**src/rtl/pwm_decoder_if.sv**
```systemverilog
// pwm_decoder_if: servo PWM input and the decoded measurement outputs.
interface pwm_decoder_if;
    logic        pwm_in;
    logic [16:0] width_o;
    logic [20:0] period_o;
    logic [3:0]  position_o;
    logic        valid_o;
    logic        signal_ok;
    logic        err_range;
    logic        timeout_o;
    modport master (
        output pwm_in,
        input  width_o, period_o, position_o, valid_o, signal_ok, err_range, timeout_o
    );
    modport slave (
        input  pwm_in,
        output width_o, period_o, position_o, valid_o, signal_ok, err_range, timeout_o
    );
endinterface

```
**src/rtl/pwm_decoder.sv**
```systemverilog
// pwm_decoder: measures servo PWM high time and period, quantizes the position 0..9
// and flags out-of-range pulses and loss of signal.
module pwm_decoder #(
    parameter int MIN_PULSE = 50000,
    parameter int MAX_PULSE = 100000,
    parameter int TIMEOUT   = 1250000,
    parameter int BIN       = 5555
) (
    input  logic         clk_50MHz,
    input  logic         rst,
    pwm_decoder_if.slave bus
);
    typedef enum logic [1:0] {SYNC, WAIT_RISE, HIGH, LOW} cap_e;
    typedef enum logic {IDLE, CALC} calc_e;

    localparam logic [16:0] W_SAT  = 17'h1ffff;
    localparam logic [16:0] W_MIN  = 17'(MIN_PULSE);
    localparam logic [16:0] W_MAX  = 17'(MAX_PULSE);
    localparam logic [16:0] W_BIN  = 17'(BIN);
    localparam logic [16:0] W_HALF = 17'(BIN / 2);
    localparam logic [20:0] P_SAT  = 21'(TIMEOUT);

    logic        s1_q, s2_q, s3_q;
    logic [1:0]  fill_q;
    cap_e        st_q, st_d;
    logic [16:0] wcnt_q, wcnt_d, wlat_q, wlat_d, w_inc;
    logic [20:0] pcnt_q, pcnt_d, p_inc;
    logic        rise, fall, hand, tmo;

    calc_e       cs_q, cs_d;
    logic [16:0] qw_q, qw_d, rem_q, rem_d;
    logic [20:0] qp_q, qp_d;
    logic [3:0]  qpos_q, qpos_d;
    logic        in_rng, done;

    logic [16:0] wo_q, wo_d;
    logic [20:0] po_q, po_d;
    logic [3:0]  pos_q, pos_d;
    logic        vld_q, vld_d, ok_q, ok_d, err_q, err_d, to_q, to_d;

    assign rise  = s2_q & ~s3_q;
    assign fall  = ~s2_q & s3_q;
    assign w_inc = (wcnt_q == W_SAT) ? W_SAT : wcnt_q + 17'd1;
    assign p_inc = (pcnt_q >= P_SAT) ? P_SAT : pcnt_q + 21'd1;

    // The period counter runs in every state so loss of signal is seen even before the first pulse.
    always_comb begin
        st_d   = st_q;
        wcnt_d = wcnt_q;
        wlat_d = wlat_q;
        pcnt_d = p_inc;
        hand   = 1'b0;
        tmo    = 1'b0;
        case (st_q)
            SYNC: st_d = (fill_q == 2'd3 && !s2_q) ? WAIT_RISE : SYNC;
            WAIT_RISE: if (rise) begin
                st_d   = HIGH;
                wcnt_d = '0;
                pcnt_d = '0;
            end
            HIGH: begin
                wcnt_d = w_inc;
                if (fall) begin
                    wlat_d = w_inc;
                    st_d   = LOW;
                end
            end
            default: if (rise) begin
                hand   = 1'b1;
                st_d   = HIGH;
                wcnt_d = '0;
                pcnt_d = '0;
            end
        endcase
        if (pcnt_d == P_SAT) begin
            tmo    = 1'b1;
            pcnt_d = '0;
            st_d   = SYNC;
        end
    end

    assign in_rng = (qw_q >= W_MIN) && (qw_q <= W_MAX);
    assign done   = !in_rng || (rem_q < W_BIN) || (qpos_q == 4'd9);

    always_comb begin
        cs_d   = cs_q;
        qw_d   = qw_q;
        qp_d   = qp_q;
        rem_d  = rem_q;
        qpos_d = qpos_q;
        wo_d   = wo_q;
        po_d   = po_q;
        pos_d  = pos_q;
        vld_d  = 1'b0;
        ok_d   = ok_q;
        err_d  = err_q;
        to_d   = to_q;
        if (cs_q == CALC && done) begin
            cs_d  = IDLE;
            wo_d  = qw_q;
            po_d  = qp_q;
            pos_d = in_rng ? qpos_q : 4'd10;
            vld_d = 1'b1;
            ok_d  = in_rng;
            err_d = !in_rng;
            to_d  = to_q & !in_rng;
        end else if (cs_q == CALC) begin
            rem_d  = rem_q - W_BIN;
            qpos_d = qpos_q + 4'd1;
        end
        // A new handoff replaces whatever is still being computed.
        if (hand) begin
            cs_d   = CALC;
            qw_d   = wlat_q;
            qp_d   = p_inc;
            rem_d  = wlat_q - W_MIN + W_HALF;
            qpos_d = '0;
        end
        if (tmo) begin
            to_d  = 1'b1;
            pos_d = 4'd10;
            ok_d  = 1'b0;
        end
    end

    always_ff @(posedge clk_50MHz) begin
        if (rst) begin
            s1_q   <= 1'b0;
            s2_q   <= 1'b0;
            s3_q   <= 1'b0;
            fill_q <= '0;
            st_q   <= SYNC;
            wcnt_q <= '0;
            wlat_q <= '0;
            pcnt_q <= '0;
            cs_q   <= IDLE;
            qw_q   <= '0;
            qp_q   <= '0;
            rem_q  <= '0;
            qpos_q <= '0;
            wo_q   <= '0;
            po_q   <= '0;
            pos_q  <= 4'd10;
            vld_q  <= 1'b0;
            ok_q   <= 1'b0;
            err_q  <= 1'b0;
            to_q   <= 1'b0;
        end else begin
            s1_q   <= bus.pwm_in;
            s2_q   <= s1_q;
            s3_q   <= s2_q;
            fill_q <= (fill_q == 2'd3) ? fill_q : fill_q + 2'd1;
            st_q   <= st_d;
            wcnt_q <= wcnt_d;
            wlat_q <= wlat_d;
            pcnt_q <= pcnt_d;
            cs_q   <= cs_d;
            qw_q   <= qw_d;
            qp_q   <= qp_d;
            rem_q  <= rem_d;
            qpos_q <= qpos_d;
            wo_q   <= wo_d;
            po_q   <= po_d;
            pos_q  <= pos_d;
            vld_q  <= vld_d;
            ok_q   <= ok_d;
            err_q  <= err_d;
            to_q   <= to_d;
        end
    end

    assign bus.width_o    = wo_q;
    assign bus.period_o   = po_q;
    assign bus.position_o = pos_q;
    assign bus.valid_o    = vld_q;
    assign bus.signal_ok  = ok_q;
    assign bus.err_range  = err_q;
    assign bus.timeout_o  = to_q;
endmodule

```
**src/flat_wrapper.sv**
```systemverilog
// flat-port wrapper written by rule: the top's interface ports become plain ports
module pwm_decoder_flat 
#(
    parameter int MIN_PULSE = 50000,
    parameter int MAX_PULSE = 100000,
    parameter int TIMEOUT   = 1250000,
    parameter int BIN       = 5555
)
  (clk_50MHz, rst, bus_pwm_in, bus_width_o, bus_period_o, bus_position_o, bus_valid_o, bus_signal_ok, bus_err_range, bus_timeout_o);
  pwm_decoder_if bus_i ();
  input  logic clk_50MHz;
  input  logic rst;
  input wire logic [$bits(bus_i.pwm_in)-1:0] bus_pwm_in;
  output wire logic [$bits(bus_i.width_o)-1:0] bus_width_o;
  output wire logic [$bits(bus_i.period_o)-1:0] bus_period_o;
  output wire logic [$bits(bus_i.position_o)-1:0] bus_position_o;
  output wire logic [$bits(bus_i.valid_o)-1:0] bus_valid_o;
  output wire logic [$bits(bus_i.signal_ok)-1:0] bus_signal_ok;
  output wire logic [$bits(bus_i.err_range)-1:0] bus_err_range;
  output wire logic [$bits(bus_i.timeout_o)-1:0] bus_timeout_o;
  assign bus_i.pwm_in = bus_pwm_in;
  assign bus_width_o = bus_i.width_o;
  assign bus_period_o = bus_i.period_o;
  assign bus_position_o = bus_i.position_o;
  assign bus_valid_o = bus_i.valid_o;
  assign bus_signal_ok = bus_i.signal_ok;
  assign bus_err_range = bus_i.err_range;
  assign bus_timeout_o = bus_i.timeout_o;
  pwm_decoder #(.MIN_PULSE(MIN_PULSE), .MAX_PULSE(MAX_PULSE), .TIMEOUT(TIMEOUT), .BIN(BIN)) u_core (.clk_50MHz(clk_50MHz), .rst(rst), .bus(bus_i));
endmodule
```
**config.mk**
```make
export PLATFORM = asap7
export DESIGN_NAME = pwm_decoder_flat
export DESIGN_NICKNAME = d
export VERILOG_FILES = /design/src/rtl/pwm_decoder_if.sv /design/src/rtl/pwm_decoder.sv /design/src/flat_wrapper.sv
export SDC_FILE = /design/constraint.sdc
export NUM_CORES = 1
export LEC_CHECK = 0
export ABC_AREA = 1
export BUFFER_PORTS_ARGS = -buffer_cell BUFx2_ASAP7_75t_R
export CAP_MARGIN = 20
export CORE_MARGIN = 2
export CORE_UTILIZATION = 55
export CORNER = TC
export CTS_CLUSTER_SIZE = 30
export DETAILED_ROUTE_END_ITERATION = 10
export PLACE_DENSITY = 0.72
export SLEW_MARGIN = 20
export SYNTH_ARGS = -nofsm -noshare
export SYNTH_HDL_FRONTEND = slang
export SYNTH_SLANG_ARGS = --single-unit
```
**constraint.sdc**
```tcl
# times in ps, capacitances in fF
create_clock -name clk_50MHz -period 470 [get_ports clk_50MHz]
set_clock_uncertainty 5 [all_clocks]
set_input_delay 47 -clock clk_50MHz [delete_from_list [all_inputs] [get_ports clk_50MHz]]
set_output_delay 47 -clock clk_50MHz [all_outputs]
set_load 0.5 [all_outputs]
```
== After elaboration in Yosys (flattened, before gate mapping) ==
Cells that the tools add are included.

* Bits in latches: 0
* Register bits: 168
* Word-level logic and storage cells: 91
* RAM bits: 0
* Output and inout bits: 46
* Input bits: 3
* Memories kept: 0
* Memory bits (read-only): 0

* Divide/modulo/power cells: 0
* Bitwise operators: 7
* Reductions and logical operators: 23
* Shift operators: 0
* Multiply operators: 0
* $lt $le $gt $ge: 4
* Add/sub/neg operators: 7
* Mux-type cells: 22
* Equal/unequal tests: 8

{| class="wikitable"
|+ Operators with widths
! operator !! number
|-
| two-way mux 17 bit || 5
|-
| two-way mux 21 bit || 3
|-
| case mux 17 bit (2 select lines) || 1
|-
| adder 21 x 1 -> 21 bit (second input constant) || 1
|-
| equality test 21 bit (second input constant) || 1
|-
| >= comparator 21 bit (second input constant) || 1
|-
| adder 17 x 1 -> 17 bit (second input constant) || 1
|-
| adder 17 x 12 -> 17 bit (second input constant) || 1
|-
| equality test 17 bit (second input constant) || 1
|-
| >= comparator 17 x 16 -> 1 bit (second input constant) || 1
|-
| less-or-equal comparator 17 bit (second input constant) || 1
|-
| < comparator 17 x 13 -> 1 bit (second input constant) || 1
|-
| subtractor 17 x 13 -> 17 bit (second input constant) || 1
|-
| subtractor 17 x 16 -> 17 bit (second input constant) || 1
|-
| AND reduction 2 bit || 5
|-
| two-way mux 1 bit || 9
|-
| nonzero test 2 bit || 4
|-
| OR reduction 2 bit || 4
|-
| adder 4 x 1 -> 4 bit (second input constant) || 1
|-
| equality test 2 bit (second input constant) || 2
|-
| equality test 4 bit (second input constant) || 1
|-
| two-way mux 2 bit || 2
|-
| two-way mux 4 bit || 1
|-
| inequality test 2 x 1 -> 1 bit (second input constant) || 2
|-
| 11 further kinds || 20
|}

== Longest topological paths before layout ==
Gate-level depths: netlist of the first run.

* Depth in word-level cells: 8
* Gate-level depth with buffers: 16
* Mapped depth without buffers: 15

== Worst setup path before layout of the first run ==
No wires, ideal clock.

* Path kind: reg-to-reg
* From: reg u_core.pcnt_q[14]
* To: reg u_core.pcnt_q[6]
* Path slack: 54.4 ps
* Buffers on the path: 2
* Setup time: 20.4 ps
* Cell stages (with the launch flop): 15
* Arrival: 390.2 ps
* Clock period less this slack: 415.6 ps
* Data required time: 444.6 ps
* Cell sequence: DFFHQNx1 > INVx2 > OR3x1 > NAND2x1 > AOI21x1 > INVx3 > NAND2x2 > BUFx12f > OR4x1 > NAND2x1 > NOR2x1 > NAND2x1 > OAI21x1 > BUFx12f > NOR2x2

* Longest elaborated chain between the ends: 6
* Elaborated cells on any way between the ends: 7
* Classes of those cells: add/sub: 1; order compare: 1; eq/ne: 1; mux: 3; reduce/logical: 1

{| class="wikitable"
|+ RTL lines
! what !! line !! RTL
|-
| from (decl) || pwm_decoder.sv:27 || <nowiki>logic [20:0] pcnt_q, pcnt_d, p_inc;</nowiki>
|-
| from (signal assigned) || pwm_decoder.sv:156 || <nowiki>pcnt_q <= pcnt_d;</nowiki>
|-
| adder 21 x 1 -> 21 bit / >= comparator 21 bit (equally long branches) || pwm_decoder.sv:44 || <nowiki>assign p_inc = (pcnt_q >= P_SAT) ? P_SAT : pcnt_q + 21'd1;</nowiki>
|-
| two-way mux 21 bit * || pwm_decoder.sv:44 ||
|-
| two-way mux 21 bit || pwm_decoder.sv:56, pwm_decoder.sv:68 ||
|-
| two-way mux 21 bit * || n/a ||
|-
| equality test 21 bit || pwm_decoder.sv:75 || <nowiki>if (pcnt_d == P_SAT) begin</nowiki>
|-
| OR reduction 2 bit (no source line) || n/a ||
|}

Every way passes the cells marked *; elsewhere a longest branch is shown, timed or not.
A chain may end at the register's enable or synchronous reset.

== Worst setup path in the final report of the first run ==
* From: reg u_core.pcnt_q[11]
* To: reg u_core.st_q[0]

* Longest elaborated chain between the ends: 6
* Elaborated cells on any way between the ends: 7
* Classes of those cells: add/sub: 1; order compare: 1; eq/ne: 1; mux: 3; reduce/logical: 1

{| class="wikitable"
|+ RTL lines
! what !! line !! RTL
|-
| adder 21 x 1 -> 21 bit / >= comparator 21 bit (equally long branches) || pwm_decoder.sv:44 ||
|-
| two-way mux 21 bit * || pwm_decoder.sv:44 ||
|-
| two-way mux 21 bit || pwm_decoder.sv:56, pwm_decoder.sv:68 ||
|-
| two-way mux 21 bit * || n/a ||
|-
| equality test 21 bit * || pwm_decoder.sv:75 ||
|-
| OR reduction 2 bit (no source line) * || n/a ||
|-
| to (signal assigned) || pwm_decoder.sv:153 || <nowiki>st_q <= st_d;</nowiki>
|-
| to (decl) || pwm_decoder.sv:25 || <nowiki>cap_e st_q, st_d;</nowiki>
|}

Marks and branches as above.

==> results of run 1 <==
==> how the worst min path moves through the flow <==
stage / to
after floorplan: u_core.s2_q$_SDFF_PP0_
after global placement: u_core.s2_q$_SDFF_PP0_
after detailed placement: u_core.s2_q$_SDFF_PP0_
after CTS: u_core.bus.timeout_o$_SDFFE_PP0P_
after global routing: u_core.bus.width_o[1]$_SDFFE_PP0P_
final: u_core.bus.width_o[1]$_SDFFE_PP0P_
==> flip-flops by register name, summed over array words and instances (netlist names), 17 cells and up <==
name / count
u_core.bus.period_o: 21
u_core.rem_q: 17
u_core.qw_q: 17
u_core.bus.width_o: 17
u_core.pcnt_q: 21
u_core.qp_q: 21
u_core.wlat_q: 17
u_core.wcnt_q: 17
==> report_power, final <==
group	total, mW	switching, mW	leakage (nW)	internal (mW)
registers	0.425	0.00158	36.8	0.424
logic	0.0238	0.0173	90.6	0.00648
clock network	0.384	0.206	7.88	0.177
total	0.833	0.225	135	0.607
==> routing by layer <==
metal	up-vias	wire length [um]	track usage (%)
M5	0	27	1.147
M2	4608	1107	19.63
M7	-	0	0
M6	0	0	0
M1	3437	-	-
M3	281	1054	13.56
M4	33	156	2.152
==> through the flow <==
step                hold WS, ps  instances  utilization, %  power [mW]
finish                   0.8609       1200           60.84      0.8329
global route             0.9975       1200           60.84      0.8493
CTS                       1.969       1199           60.79      0.8377
detailed placement        45.48       1165           58.06      0.4654
global placement          44.13       1165           58.06      0.4652
floorplan                 43.86       1025               -      0.4637
==> cells by family after synthesis <==
group           synth area share [%]
flops                          36.58
xor+xnor                       3.593
buf+inv                        8.862
compound gates                 24.74
simple gates                   26.23
==> critical path: cells and delay by family, from the launching register on <==
kind | cells | cell delay (ps)
AND/OR/NAND/NOR | 8 | 163
flip-flops | 1 | 67
AO/OA/AOI/OAI | 3 | 69
buffers and inverters | 4 | 123
==> final cells by class <==
class | instances | area share (%)
sequential | 168 | 33.64
clock buffer | 17 | 2.313
clock inverter | 15 | 2.073
tap | 114 | 2.283
timing repair buffer | 79 | 4.476
inverter | 164 | 5.037
multi-input combinational | 643 | 50.18
==> cells in the mapped netlist <==
master / n / area share [%]
NAND3x1: 21 / 2.5
NOR3x1: 12 / 1.4
OA21x2: 15 / 1.1
NAND2x1: 74 / 4.8
AO21x1: 32 / 2.1
BUFx12f: 3 / 0.59
BUFx2: 39 / 2.1
INVx2: 7 / 0.30
XNOR2x2: 3 / 0.36
NOR2x2: 24 / 2.6
BUFx4f: 5 / 0.44
AND4x1: 4 / 0.30
AOI211x1: 46 / 6.0
XOR2x2: 27 / 3.2
NOR2x1: 127 / 8.3
AND3x1: 43 / 2.8
BUFx6f: 1 / 0.11
OR2x2: 4 / 0.26
AND2x2: 14 / 0.91
DFFHQNx1: 168 / 37
INVx1: 155 / 5.1
NAND3x2: 1 / 0.22
AO32x1: 6 / 0.52
NOR3x2: 1 / 0.22
INVx3: 2 / 0.11
OAI22x1: 25 / 2.7
AO22x1: 13 / 1.3
NAND2x2: 3 / 0.33
AOI21x1: 68 / 5.9
OAI21x1: 58 / 5.1
BUFx3: 2 / 0.13
OR3x1: 18 / 1.2
OR4x1: 4 / 0.30
==> what timing repair did <==
item                       in CTS  in global routing
setup buffers                   0                  1
hold endpoints to repair        1                  0
gates resized for setup         0                  3
hold buffers                    2                  0
setup endpoints to repair       0                 12
==> flow_results.xml, run 1 <==
<?xml version="1.0" encoding="UTF-8"?>
<metrics>
  <group name="critical_path">
    <metric name="critPathRequiredTime" unit="ps">535</metric>
    <metric name="endpoint_kind" unit="">flop</metric>
    <metric name="cpMaxStageDelayCell" unit="">DFFHQNx1</metric>
    <metric name="critical_path.startpoint_type" unit="">flop</metric>
    <metric name="data_arrival_at_the_endpoint_of_the_critical_path" unit="ps">518</metric>
    <metric name="worstSetupStartpoint" unit="">u_core.pcnt_q[11]$_SDFF_PP0_</metric>
    <metric name="timing.reg2reg.setup_slack" unit="ps">17</metric>
    <metric name="r2r_cells" unit="">15</metric>
    <metric name="cp_endpoint" unit="">u_core.st_q[0]$_SDFFE_PP0P_</metric>
    <metric name="cp_max_fo" unit="">16</metric>
    <metric name="rr_endpoint" unit="">u_core.st_q[0]$_SDFFE_PP0P_</metric>
    <metric name="crit_chain" unit="">INVx3, NOR2x1, NAND2x2, NOR2x1, OAI21x1, NAND2x2, BUFx3, OAI21x1, NOR2x1, NAND2x1, INVx1, NAND2x1, OAI21x1, BUFx5, NOR2x1</metric>
    <metric name="reg2reg_from" unit="">u_core.pcnt_q[11]$_SDFF_PP0_</metric>
    <metric name="critical-path-max-stage-delay" unit="ps">67</metric>
    <metric name="critical_path.most_common_cell" unit="">NOR2x1</metric>
    <metric name="critical_path_class" unit="">reg2reg</metric>
  </group>
  <group name="drt">
    <metric name="dr_vias_cell" unit="">6.966</metric>
    <metric name="dr_total_vias" unit="">8359</metric>
    <metric name="drtAntennaViolNets" unit="">0</metric>
    <metric name="routed_wire_length_per_instance" unit="um">1.954</metric>
    <metric name="detail_route.first_pass.iterations" unit="">3</metric>
    <metric name="dr.first_iter.drc_count" unit="">168</metric>
    <metric name="detail_route.drc_violations" unit="">0</metric>
    <metric name="routed_wirelength" unit="mm">2.345</metric>
  </group>
  <group name="power_and_ir_drop">
    <metric name="cellLeakagePower" unit="nW">135.2</metric>
    <metric name="max-vdd-ir-drop" unit="mV">3.068</metric>
    <metric name="power.density" unit="nW/um2">5720</metric>
  </group>
  <group name="logic_synthesis">
    <metric name="synthesis.instances" unit="">1025</metric>
    <metric name="synth_area" unit="um2">133.9</metric>
    <metric name="synth.net_count" unit="">1028</metric>
    <metric name="synth.yosys.seq_area_share" unit="%">36.58</metric>
    <metric name="syn_area_per_cell" unit="um2">0.1307</metric>
    <metric name="synth-seq-cells" unit="">168</metric>
    <metric name="synthesis.yosys.warnings" unit="">1</metric>
    <metric name="synth_cell_type_count" unit="">33</metric>
  </group>
  <group name="cells_and_area">
    <metric name="num-nets-final" unit="">1076</metric>
    <metric name="area.sequential" unit="um2">48.99</metric>
    <metric name="n_antenna_cell" unit="">0</metric>
    <metric name="final_common_cell" unit="">DFFHQNx1</metric>
    <metric name="layout_cell_share_with_drive_strength_beyond_1" unit="%">19.52</metric>
    <metric name="area_growth" unit="%">8.732</metric>
    <metric name="final_area" unit="um2">145.6</metric>
    <metric name="multi_input_comb_area" unit="um2">73.06</metric>
    <metric name="layout_common_cells" unit="">168 x DFFHQNx1, 155 x INVx1, 127 x NOR2x1</metric>
    <metric name="num-fill-cells" unit="">1269</metric>
  </group>
  <group name="placement">
    <metric name="placed_area" unit="um2">139.0</metric>
    <metric name="dpl.hpwl" unit="mm">1.756</metric>
    <metric name="dpl_worst_slack" unit="ps">18.35</metric>
    <metric name="globalplace.congestion" unit="">0.5791</metric>
    <metric name="io_buffer_count" unit="">48</metric>
  </group>
  <group name="worst_hold_path">
    <metric name="worst_hold_path.num_cells" unit="">2</metric>
    <metric name="worst_hold_startpoint" unit="">rst</metric>
    <metric name="hp-class" unit="">in2reg</metric>
  </group>
  <group name="timing">
    <metric name="max_freq" unit="MHz">2208</metric>
    <metric name="worst_slew_margin_rel" unit="%">56.85</metric>
    <metric name="maxSlewViolCount" unit="">0</metric>
    <metric name="unrepaired_setup_endpoints_after_global_routing" unit="">no</metric>
    <metric name="tightest_pin_transition" unit="ps">138.1</metric>
    <metric name="final.period_utilization" unit="%">96.38</metric>
    <metric name="setup_tns" unit="ps">0</metric>
    <metric name="setup_slack" unit="ps">17.01</metric>
    <metric name="final_period_minus_worst_setup_slack" unit="ps">453.0</metric>
    <metric name="hold_viol" unit="">0</metric>
    <metric name="setup_viol" unit="">0</metric>
  </group>
  <group name="global_routing">
    <metric name="grt_use_total" unit="%">7.481</metric>
    <metric name="grt_pass1_vias" unit="">7701</metric>
    <metric name="grt_max_degree" unit="">63</metric>
    <metric name="grt_overflow_total" unit="">0</metric>
    <metric name="wire_length_of_the_first_global_routing_pass" unit="mm">3.841</metric>
  </group>
  <group name="run_status">
    <metric name="run_status" unit="">complete, no violations</metric>
  </group>
  <group name="cts">
    <metric name="htreeDepth" unit="">4</metric>
    <metric name="cts-buffers-inserted" unit="">17</metric>
    <metric name="clock_tree.buffer_depth" unit="">2</metric>
    <metric name="cts-root-buf" unit="">BUFx4</metric>
    <metric name="cts.reportedPaths.clkPinSlew" unit="ps">19</metric>
    <metric name="clock_tree_from_tritoncts" unit="">built</metric>
    <metric name="clock-sinks" unit="">168</metric>
    <metric name="worst_skew_pair.late_latency" unit="ps">87</metric>
  </group>
  <group name="die">
    <metric name="design.portCount" unit="">49</metric>
    <metric name="die_y" unit="um">19.60</metric>
    <metric name="die_width" unit="um">19.60</metric>
    <metric name="initial_util" unit="%">55.95</metric>
    <metric name="num_rows" unit="">57</metric>
    <metric name="floorplan.die_area" unit="um2">384.3</metric>
    <metric name="core_area" unit="um2">239.3</metric>
  </group>
  <group name="job">
    <metric name="max_cap_viol_count" unit="">0</metric>
  </group>
</metrics>
(Power assumes the default switching activity.)
==> run 2: changes to the inputs <==
--- a/config.mk
+++ b/config.mk
@@ -14,6 +14,7 @@
 export CTS_CLUSTER_SIZE = 30
 export DETAILED_ROUTE_END_ITERATION = 10
 export PLACE_DENSITY = 0.72
+export RECOVER_POWER = 50
 export SLEW_MARGIN = 20
 export SYNTH_ARGS = -nofsm -noshare
 export SYNTH_HDL_FRONTEND = slang
==> flow_results.xml, run 2 (same netlist as run 1, synthesis figures left out) <==
<?xml version="1.0" encoding="UTF-8"?>
<metrics>
  <group name="power_and_ir_drop">
    <metric name="power.density" unit="nW/um2">5728</metric>
    <metric name="cellLeakagePower" unit="nW">134.5</metric>
    <metric name="max-vdd-ir-drop" unit="mV">3.074</metric>
  </group>
  <group name="die">
    <metric name="die_width" unit="um">19.60</metric>
    <metric name="design.portCount" unit="">49</metric>
    <metric name="floorplan.die_area" unit="um2">384.3</metric>
    <metric name="initial_util" unit="%">55.95</metric>
    <metric name="die_y" unit="um">19.60</metric>
    <metric name="num_rows" unit="">57</metric>
    <metric name="core_area" unit="um2">239.3</metric>
  </group>
  <group name="timing">
    <metric name="tightest_pin_transition" unit="ps">332.4</metric>
    <metric name="max_freq" unit="MHz">2207</metric>
    <metric name="maxSlewViolCount" unit="">63</metric>
    <metric name="worst_hold_margin" unit="ps">8.410</metric>
    <metric name="final.period_utilization" unit="%">96.42</metric>
    <metric name="setup_viol" unit="">0</metric>
    <metric name="worst_slew_margin_rel" unit="%">-3.867</metric>
    <metric name="unrepaired_setup_endpoints_after_global_routing" unit="">no</metric>
    <metric name="setup_tns" unit="ps">0</metric>
    <metric name="hold_viol" unit="">0</metric>
    <metric name="final_period_minus_worst_setup_slack" unit="ps">453.2</metric>
  </group>
  <group name="cells_and_area">
    <metric name="final_common_cell" unit="">DFFHQNx1</metric>
    <metric name="layout_cell_share_with_drive_strength_beyond_1" unit="%">19.52</metric>
    <metric name="area.sequential" unit="um2">48.99</metric>
    <metric name="num-nets-final" unit="">1076</metric>
    <metric name="num-fill-cells" unit="">1278</metric>
    <metric name="n_antenna_cell" unit="">0</metric>
    <metric name="multi_input_comb_area" unit="um2">73.06</metric>
    <metric name="area_growth" unit="%">8.558</metric>
    <metric name="layout_common_cells" unit="">168 x DFFHQNx1, 155 x INVx1, 127 x NOR2x1</metric>
  </group>
  <group name="drt">
    <metric name="drtAntennaViolNets" unit="">0</metric>
    <metric name="detail_route.drc_violations" unit="">0</metric>
    <metric name="dr.first_iter.drc_count" unit="">153</metric>
    <metric name="detail_route.first_pass.iterations" unit="">3</metric>
    <metric name="dr_total_vias" unit="">8364</metric>
    <metric name="routed_wire_length_per_instance" unit="um">1.955</metric>
    <metric name="routed_wirelength" unit="mm">2.346</metric>
    <metric name="dr_vias_cell" unit="">6.970</metric>
  </group>
  <group name="cts">
    <metric name="cts-buffers-inserted" unit="">17</metric>
    <metric name="htreeDepth" unit="">4</metric>
    <metric name="clock_tree.buffer_depth" unit="">2</metric>
    <metric name="cts-root-buf" unit="">BUFx4</metric>
    <metric name="clock_tree_from_tritoncts" unit="">built</metric>
    <metric name="clock-sinks" unit="">168</metric>
    <metric name="cts.reportedPaths.clkPinSlew" unit="ps">20</metric>
    <metric name="worst_skew_pair.late_latency" unit="ps">88</metric>
  </group>
  <group name="global_routing">
    <metric name="grt_use_total" unit="%">7.481</metric>
    <metric name="globalRoutem2Util" unit="%">19.63</metric>
    <metric name="grt_overflow_total" unit="">0</metric>
    <metric name="grt_max_degree" unit="">63</metric>
    <metric name="wire_length_of_the_first_global_routing_pass" unit="mm">3.841</metric>
    <metric name="gr-max-usage-layer" unit="">M2</metric>
    <metric name="use_m4" unit="%">2.152</metric>
    <metric name="grt_pass1_vias" unit="">7701</metric>
    <metric name="globalRoutem3Util" unit="%">13.56</metric>
  </group>
  <group name="placement">
    <metric name="globalplace.congestion" unit="">0.5791</metric>
    <metric name="dpl.hpwl" unit="mm">1.756</metric>
    <metric name="io_buffer_count" unit="">48</metric>
  </group>
  <group name="critical_path">
    <metric name="data_arrival_at_the_endpoint_of_the_critical_path" unit="ps">518</metric>
    <metric name="cp_max_fo" unit="">16</metric>
    <metric name="critical_path_class" unit="">reg2reg</metric>
    <metric name="endpoint_kind" unit="">flop</metric>
    <metric name="critPathRequiredTime" unit="ps">535</metric>
    <metric name="critical_path.startpoint_type" unit="">flop</metric>
    <metric name="timing.reg2reg.setup_slack" unit="ps">17</metric>
  </group>
  <group name="run_status">
    <metric name="run_status" unit="">complete, but fails checks</metric>
    <metric name="violations" unit="">max-slew violations</metric>
  </group>
  <group name="worst_hold_path">
    <metric name="hp-class" unit="">in2reg</metric>
  </group>
  <group name="job">
    <metric name="max_cap_viol_count" unit="">0</metric>
  </group>
</metrics>
==> run 2: layer usage <==
layer	routed length, um	part of all wire [%]
M4	160	6.8
M3	1051	45
M5	26	1.1
M2	1107	47
M6	0	0
M7	0	0
==> run 2: power by group <==
group | switching, mW | total, mW | internal [mW] | leakage, nW
Sequential | 0.00158 | 0.425 | 0.424 | 36.8
Combinational | 0.0173 | 0.0235 | 0.00619 | 89.9
Clock | 0.206 | 0.384 | 0.177 | 7.88
==> run 2: path summary, 6_finish.rpt <==
check,cells after the start,startpoint,to
worst min-delay path,4,bus_pwm_in,u_core.s1_q$_SDFF_PP0_
worst min register to register,1,u_core.s1_q$_SDFF_PP0_,u_core.s2_q$_SDFF_PP0_
worst max register to register,15,u_core.pcnt_q[11]$_SDFF_PP0_,u_core.st_q[0]$_SDFFE_PP0P_
worst max-delay path,15,u_core.pcnt_q[11]$_SDFF_PP0_,u_core.st_q[0]$_SDFFE_PP0P_
==> run 2: worst max-delay path, stage by stage (launching register included) <==
cell	delay, ps
DFFHQNx1	67
INVx3	20
NOR2x1	17
NAND2x2	20
NOR2x1	16
OAI21x1	27
NAND2x2	37
BUFx3	45
OAI21x1	28
NOR2x1	20
NAND2x1	22
INVx1	13
NAND2x1	16
OAI21x1	14
BUFx5	46
NOR2x1	16
==> run 2: area by class of cell <==
cell class,instances,share of cell area (%)
Inverter,164,5.045
Timing Repair Buffer,79,4.323
Multi-Input combinational cell,643,50.26
Clock inverter,15,2.076
Tap cell,114,2.287
Sequential cell,168,33.70
Clock buffer,17,2.317
==> run 2: through the flow <==
stage	instances	utilization, %	power (mW)	area, um2	setup slack, ps
detailed placement	1165	58.06	0.4654	139.0	18.35
floorplan	1025	-	0.4637	133.9	54.42
finish	1200	60.74	0.8327	145.4	16.84
CTS	1199	60.79	0.8377	145.5	13.72
global route	1200	60.74	0.8490	145.4	2.157
global placement	1165	58.06	0.4652	139.0	23.80
==> run 2: timing repair <==
action / CTS / global route
endpoints found under the setup margin: 0 / 12
hold buffers: 2 / 0
hold endpoints to repair: 1 / 0
setup buffers: 0 / 1
gates resized for setup: 0 / 3
